**src/rtl/step_board_pkg.sv**
```systemverilog
// step_board_pkg
//   Shared definitions for the step-board operand entry logic:
//   - phase_e : operand-entry FSM encodings (also driven out on the phase port)
//   - DEFAULT_DEBOUNCE_CYCLES : 20 ms of stable input at the 12 MHz board clock
package step_board_pkg;

    typedef enum logic [1:0] {
        PH_ENTER_A = 2'b00,
        PH_ENTER_B = 2'b01,
        PH_DONE    = 2'b10
    } phase_e;

    localparam int DEFAULT_DEBOUNCE_CYCLES = 240000;

endpackage : step_board_pkg

```
**src/rtl/key_debounce.sv**
```systemverilog
// key_debounce
//   Conditions one bouncing, active-low push-button: a two-flop synchronizer,
//   a stable-time debouncer and a press-edge detector.
//   Ports:
//     clk    in  board clock
//     rst_n  in  asynchronous active-low reset
//     btn_n  in  raw button level, asynchronous, active-low
//     press  out one-cycle pulse on each debounced 1->0 transition (registered)
module key_debounce
    import step_board_pkg::*;
#(
    parameter int DEBOUNCE_CYCLES = DEFAULT_DEBOUNCE_CYCLES
) (
    input  logic clk,
    input  logic rst_n,
    input  logic btn_n,
    output logic press
);

    localparam int            CNT_W   = $clog2(DEBOUNCE_CYCLES) + 1;
    localparam logic [CNT_W-1:0] CNT_MAX = CNT_W'(DEBOUNCE_CYCLES - 1);

    logic [1:0]       sync_q, sync_d;
    logic             level_q, level_d;
    logic [CNT_W-1:0] cnt_q, cnt_d;
    logic             press_q, press_d;

    always_comb begin
        // NOTE: every signal gets a default before any branch so no latch is inferred.
        sync_d  = {sync_q[0], btn_n};
        level_d = level_q;
        cnt_d   = '0;
        // The count only advances while the synchronized input disagrees with
        // the accepted level; a single agreeing cycle restarts it at zero.
        if (sync_q[1] != level_q) begin
            if (cnt_q >= CNT_MAX) begin
                level_d = sync_q[1];
            end else begin
                cnt_d = cnt_q + CNT_W'(1);
            end
        end
        // Only a debounced release->press edge produces a pulse.
        press_d = level_q & ~level_d;
    end

    always_ff @(posedge clk or negedge rst_n) begin
        if (!rst_n) begin
            // Idle (released) levels, so reset release with keys up yields no pulse.
            sync_q  <= 2'b11;
            level_q <= 1'b1;
            cnt_q   <= '0;
            press_q <= 1'b0;
        end else begin
            // NOTE: state is updated with non-blocking assignments so every flop
            // samples the pre-edge values, independent of statement order.
            sync_q  <= sync_d;
            level_q <= level_d;
            cnt_q   <= cnt_d;
            press_q <= press_d;
        end
    end

    assign press = press_q;

endmodule : key_debounce

```
**src/rtl/operand_loader.sv**
```systemverilog
// operand_loader
//   Captures two operands from the switches, one per confirmed key press,
//   for a small adder. A clear press zeroes both operands at any time.
//   Ports:
//     clk       in  12 MHz board clock
//     rst_n     in  asynchronous active-low reset
//     sw        in  operand switches, asynchronous, active-high
//     key_n     in  confirm button, active-low, bouncing
//     clr_n     in  clear button, active-low, bouncing
//     op_a      out captured operand A
//     op_b      out captured operand B
//     op_valid  out both operands captured (phase == DONE)
//     phase     out entry phase: 00 ENTER_A, 01 ENTER_B, 10 DONE
//   All outputs come straight from flops.
module operand_loader
    import step_board_pkg::*;
#(
    parameter int DEBOUNCE_CYCLES = DEFAULT_DEBOUNCE_CYCLES,
    parameter int W               = 2
) (
    input  logic         clk,
    input  logic         rst_n,
    input  logic [W-1:0] sw,
    input  logic         key_n,
    input  logic         clr_n,
    output logic [W-1:0] op_a,
    output logic [W-1:0] op_b,
    output logic         op_valid,
    output logic [1:0]   phase
);

    logic         key_pulse, clr_pulse;
    logic [W-1:0] sw_meta_q, sw_sync_q;
    logic [W-1:0] op_a_q, op_a_d;
    logic [W-1:0] op_b_q, op_b_d;
    logic         op_valid_q, op_valid_d;
    phase_e       phase_q, phase_d;

    key_debounce #(.DEBOUNCE_CYCLES(DEBOUNCE_CYCLES)) u_key_db (
        .clk   (clk),
        .rst_n (rst_n),
        .btn_n (key_n),
        .press (key_pulse)
    );

    key_debounce #(.DEBOUNCE_CYCLES(DEBOUNCE_CYCLES)) u_clr_db (
        .clk   (clk),
        .rst_n (rst_n),
        .btn_n (clr_n),
        .press (clr_pulse)
    );

    always_comb begin
        phase_d = phase_q;
        op_a_d  = op_a_q;
        op_b_d  = op_b_q;
        // Clear wins over a coincident key press, which is simply dropped.
        if (clr_pulse) begin
            phase_d = PH_ENTER_A;
            op_a_d  = '0;
            op_b_d  = '0;
        end else begin
            unique case (phase_q)
                PH_ENTER_A: if (key_pulse) begin
                    op_a_d  = sw_sync_q;
                    phase_d = PH_ENTER_B;
                end
                PH_ENTER_B: if (key_pulse) begin
                    op_b_d  = sw_sync_q;
                    phase_d = PH_DONE;
                end
                PH_DONE: if (key_pulse) begin
                    // Operands are kept for display until overwritten.
                    phase_d = PH_ENTER_A;
                end
                // Illegal code 11 falls back to operand A entry.
                default: phase_d = PH_ENTER_A;
            endcase
        end
        op_valid_d = (phase_d == PH_DONE);
    end

    always_ff @(posedge clk or negedge rst_n) begin
        if (!rst_n) begin
            sw_meta_q  <= '1;
            sw_sync_q  <= '1;
            op_a_q     <= '0;
            op_b_q     <= '0;
            op_valid_q <= 1'b0;
            phase_q    <= PH_ENTER_A;
        end else begin
            sw_meta_q  <= sw;
            sw_sync_q  <= sw_meta_q;
            op_a_q     <= op_a_d;
            op_b_q     <= op_b_d;
            op_valid_q <= op_valid_d;
            phase_q    <= phase_d;
        end
    end

    assign op_a     = op_a_q;
    assign op_b     = op_b_q;
    assign op_valid = op_valid_q;
    assign phase    = phase_q;

endmodule : operand_loader

```
**config.mk**
```make
export PLATFORM = ihp-sg13g2
export DESIGN_NAME = operand_loader
export DESIGN_NICKNAME = d
export VERILOG_FILES = /design/src/rtl/step_board_pkg.sv /design/src/rtl/key_debounce.sv /design/src/rtl/operand_loader.sv
export SDC_FILE = /design/constraint.sdc
export NUM_CORES = 1
export LEC_CHECK = 0
export ABC_AREA = 1
export BUFFER_PORTS_ARGS = -buffer_cell sg13g2_buf_2
export CORE_UTILIZATION = 25
export CTS_BUF_LIST = sg13g2_buf_2 sg13g2_buf_4 sg13g2_buf_8
export CTS_CLUSTER_SIZE = 6
export DETAILED_ROUTE_END_ITERATION = 6
export SLEW_MARGIN = 40
export SYNTH_ARGS = -nofsm -noshare
export SYNTH_HDL_FRONTEND = slang
export SYNTH_HIERARCHICAL = 1
export SYNTH_SLANG_ARGS = --single-unit
```
**constraint.sdc**
```tcl
create_clock -name clk -period 1.38 [get_ports clk]
set_clock_uncertainty 0.05 [all_clocks]
set_input_delay 0.069 -clock clk [delete_from_list [all_inputs] [get_ports clk]]
set_output_delay 0.069 -clock clk [all_outputs]
set_load 0.02 [all_outputs]
```
# Word-level counts from Yosys, hierarchy flattened
# Cells that the tools add are included.
[classes]
n_addsub = 2
magnitude_cmp = 2
eq_ne = 5
muxes = 18
n_bitwise = 4
reduce_logical = 6
[op_table]
columns = ["operator", "n"]
rows = [
  ["$mux 19", 4],
  ["$add 19x1->19 const B", 2],
  ["$ge 19x18->1 const B", 2],
  ["$mux 2", 9],
  ["$pmux 2 s3", 1],
  ["$reduce_bool 2->1", 3],
  ["$eq 2x2->1 const B", 2],
  ["$mux 1", 4],
  ["$reduce_and 2->1", 2],
  ["$and 1x1->1", 2],
  ["$eq 2x1->1 const B", 1],
  ["$logic_not 2->1", 1],
  ["$ne 1x1->1", 2],
  ["$not 1->1", 2],
]
[totals]
ff_bits = 57
inputBits = 6

# Logic depth before layout (Yosys ltp)
[logic_depth]
ltp_word = 5
depth_mapped = 10
depth_no_buf = 9

# By module
# The synthesis kept the hierarchy.
[modules_own_cells]
columns = ["module", "n_inst", "cells_per_inst", "area_each_um2"]
rows = [
  ["key_debounce", 2, 121, 1870.6],
  ["operand_loader", 1, 39, 716.7],
]

# Least setup slack after synthesis
# No wires, ideal clock.
[synth_timing]
path_kind = "flip-flop to flip-flop"
startpoint = "reg u_clr_db.cnt_q[0]"
endpoint = "reg u_clr_db.cnt_q[15]"
setup_ns = 0.120
t_arrival_ns = 0.984
required_ns = 1.210
setup_slack_ns = 0.226
stages_incl_launch_ff = 9
path_buffers = 0
period_less_slack_ns = 1.154
path_cell_list = "dfrbpq_1 > nand3_1 > nor3_2 > nand4_1 > nor3_2 > nand3_1 > nand2_1 > nand2_1 > nor2_1"
[synth_via]
elab_chain_cells = 3
word_cells_on_any_way = 4
classes_between = "add/sub: 1; order compare: 1; mux: 2"
[synth_rtl]
columns = ["element", "line_no", "rtl"]
rows = [
  ["start, declared", "key_debounce.sv:25", "logic [CNT_W-1:0] cnt_q, cnt_d;"],
  ["start signal, assigned", "key_debounce.sv:58", "cnt_q <= cnt_d;"],
  ["$add 19x1->19 or $ge 19x18->1 (tied branches)", "key_debounce.sv:39, key_debounce.sv:36", ""],
  ["$mux 19 (*)", "key_debounce.sv:36", "if (cnt_q >= CNT_MAX) begin"],
  ["$mux 19 (*)", "key_debounce.sv:35", "if (sync_q[1] != level_q) begin"],
  ["net u_clr_db.cnt_d[15]", "key_debounce.sv:25", ""],
]
# The timed path passes the listed nets; every way through them passes the cells marked *.
# A chain may end at the register's enable or synchronous reset.

# Final worst setup path
[layout_timing]
startpoint = "reg u_clr_db.cnt_q[1]"
endpoint = "reg u_clr_db.cnt_q[9]"
# Same word-level chain as after synthesis.

==> flow_summary.json <==
{
  "status": "finished clean",
  "worstPathMaxFanout": 3,
  "min_period_ns": 1.30,
  "arrival_ns": 1.35,
  "gr-total-overflow": 0,
  "top_layer_used": "Metal4",
  "ios": 13,
  "wl_metal4_um": 65,
  "grt_first_pass_wirelength_mm": 10.4,
  "n_antenna_cell": 0,
  "rows": 34,
  "grt_pass1_vias": 1856,
  "fmax_ghz": 0.769,
  "rsz0062_at_grt": "yes",
  "globalplace.congestion": 0.454,
  "fp.dieH_um": 169,
  "drc": 0,
  "drv_fanout": 0,
  "cts_root_buffer": "buf_4",
  "drv_cap": 0,
  "synth_area_mm2": 0.00446,
  "antenna_left": 0,
  "fin_crit_sh_pct": 94.3,
  "start_util_pct": 26.1,
  "core_mm2": 0.0171,
  "clockBufferDepth": 2,
  "ys_seq_area_share_pct": 59.3,
  "synthCells": 281,
  "track_usage_pct": 3.13,
  "p_leak_nw": 766,
  "clk_pin_slew_ns": 0.05,
  "route.detailed.wl_per_inst_um": 18.5,
  "antenna_found_initial": 0,
  "hold_path_class": "primary input to asynchronous set/reset pin",
  "p_per_area_mw_per_mm2": 550,
  "setup_viol": 0,
  "slew-limit-headroom_pct": 90.7,
  "startpoint_type": "register",
  "drt-pass1-iter-count": 4,
  "syn_nets": 287,
  "finalSetupTns_ns": 0,
  "numPortBuffers": 12,
  "grt_start_max_net_pins": 9,
  "cts_tree": "built",
  "finalHoldViolCount": 0,
  "dr_wl_metal3_mm": 2.64,
  "drive_above_1_share_pct": 14.6,
  "cp-end-kind": "register",
  "utilization_pct": 29.5,
  "htree_num_levels": 3,
  "die_w_um": 169,
  "place_hpwl_mm": 4.48,
  "synth_area_leader_cell": "dfrbpq_1",
  "area_delta_synth_final_pct": 13.1,
  "cts_buffers": 9,
  "ir_drop_mv": 4.35,
  "crit_required_ns": 1.43,
  "metal2Wirelength_mm": 3.52,
  "netlist.area_leader.share_pct": 59.3,
  "fin_nets": 342,
  "maxSlewViolCount": 0,
  "synthTopCellsByArea": "dfrbpq_1 59%, inv_1 6.7%, nand2_1 6.7%, nor2_1 6.0%, nor3_1 5.9%",
  "routed_wl_mm": 6.22,
  "dieArea_mm2": 0.0284,
  "fillers": 1166,
  "cts_sinks": 54,
  "yosysUniqueCellTypes": 20,
  "vias": 1869,
  "syn_area_per_cell_um2": 15.9,
  "drt_iter0_markers": 56,
  "avgViaCountPerCell": 5.56,
  "n_tap_cell": 0,
  "ys_ff_latch": 54,
  "worst_pin_slew_ns": 0.234,
  "ys_warn_count": 5,
  "crit_type": "register to register",
  "insertion_delay_ns": 0.23
}
registers in the layout, summed over array words and instances (netlist names):
register,count
u_clr_db/cnt_q,18
u_clr_db/level_q,1
u_key_db/sync_q,2
u_clr_db/sync_q,2
op_valid,1
sw_meta_q,2
u_key_db/cnt_q,18
phase,1
op_a,2
u_key_db/level_q,1
u_clr_db/press,1
sw_sync_q,2
u_key_db/press,1
op_b,2
synthesized netlist by cell type, drive strengths merged:
cell,number
a21oi,7
buf,3
dfrbpq,54
inv,59
nand2,41
nand2b,2
nand3,15
nand3b,1
nand4,6
nor2,37
nor2b,8
nor3,37
nor4,4
o21ai,4
xnor2,1
xor2,2
final timing paths:
kind	from	endpoint	slack [ns]	depth (start not counted)
min in group clk	u_clr_db/sync_q[0]	u_clr_db/sync_q[1]	0.15	0
setup / recovery	u_clr_db/cnt_q[1]	u_clr_db/cnt_q[9]	0.08	11
max in group asynchronous	rst_n	sw_sync_q[0]	0.79	3
hold reg to reg	u_clr_db/sync_q[0]	u_clr_db/sync_q[1]	0.15	0
hold / removal	rst_n	u_clr_db/cnt_q[14]	0.03	1
setup reg to reg	u_clr_db/cnt_q[1]	u_clr_db/cnt_q[9]	0.08	11
layer usage:
layer,global-route usage (%),up-vias
Metal5,0,-
Metal4,0,0
Metal3,5.08,18
Metal2,7.72,817
Metal1,-,1034
per-stage QoR:
step / area [um2] / hold slack, ns / std cells / total power, W / setup WS (ns)
after global placement: 4720 / 0.127 / 309 / 0.00222 / 0.108
after detailed placement: 4720 / 0.128 / 309 / 0.00223 / 0.0792
after global routing: 5040 / 0.00944 / 336 / 0.00287 / -0.0292
after CTS: 4920 / 0.0168 / 324 / 0.00280 / 0.0643
after floorplan: 4460 / 0.0698 / 281 / 0.00218 / 0.226
final: 5040 / 0.0270 / 336 / 0.00277 / 0.0789
critical path, stage by stage, from the launching register on:
cell and delay (ns):
dfrbpq_2 0.21, nand2_2 0.06, nor3_2 0.11, nand4_1 0.18, buf_1 0.11, buf_1 0.07
buf_1 0.07, buf_1 0.07, buf_1 0.07, inv_1 0.05, nor2_1 0.04, nor3_1 0.09
cell type report:
class | count | area, um2 | area share, %
clock buffers | 9 | 131 | 2.59
clock inverters | 2 | 10.9 | 0.216
inverters | 59 | 328 | 6.51
multi-input cells | 165 | 1480 | 29.4
flip-flops and latches | 54 | 2650 | 52.6
repair buffers | 47 | 441 | 8.74
power by group:
| group | switching [W] | internal, W | total, W |
|---|---|---|---|
| logic | 0.0000412 | 0.0000303 | 0.0000716 |
| clock network | 0.000323 | 0.000245 | 0.000568 |
| registers | 0.00000864 | 0.00213 | 0.00213 |
| total | 0.000372 | 0.00240 | 0.00277 |
placed cells by master, fill, tap and decap left out:
| cell | count |
|---|---|
| nand3b_1 | 1 |
| nor3_1 | 27 |
| buf_1 | 24 |
| inv_2 | 4 |
| o21ai_1 | 4 |
| buf_8 | 2 |
| nand4_1 | 6 |
| a21oi_1 | 7 |
| nand2_1 | 39 |
| nand2b_1 | 2 |
| nor2b_2 | 2 |
| buf_4 | 9 |
| inv_1 | 57 |
| dfrbpq_1 | 51 |
| dfrbpq_2 | 3 |
| dlygate4sd3_1 | 4 |
| buf_2 | 17 |
| xnor2_1 | 1 |
| xor2_1 | 2 |
| nor2_1 | 37 |
| nand2_2 | 2 |
| nor2b_1 | 6 |
| nor4_1 | 4 |
| nor3_2 | 10 |
| nand3_1 | 15 |
cells by family (layout without fill, tap and decap cells):
family          count (synthesis)  after routing  share of synthesized area, %
flops                          54             54                          59.3
simple gates                  151            151                          29.5
buf+inv                        62            117                          7.94
xor+xnor                        3              3                         0.977
compound gates                 11             11                          2.24
repair_timing:
action | in CTS | in global routing
hold buffers | 4 | 0
setup endpoints to repair | 0 | 6
gates resized for setup | 0 | 7
hold endpoints to repair | 4 | 0
setup buffers | 0 | 12
Note: power is estimated with default switching activity, not from simulation.
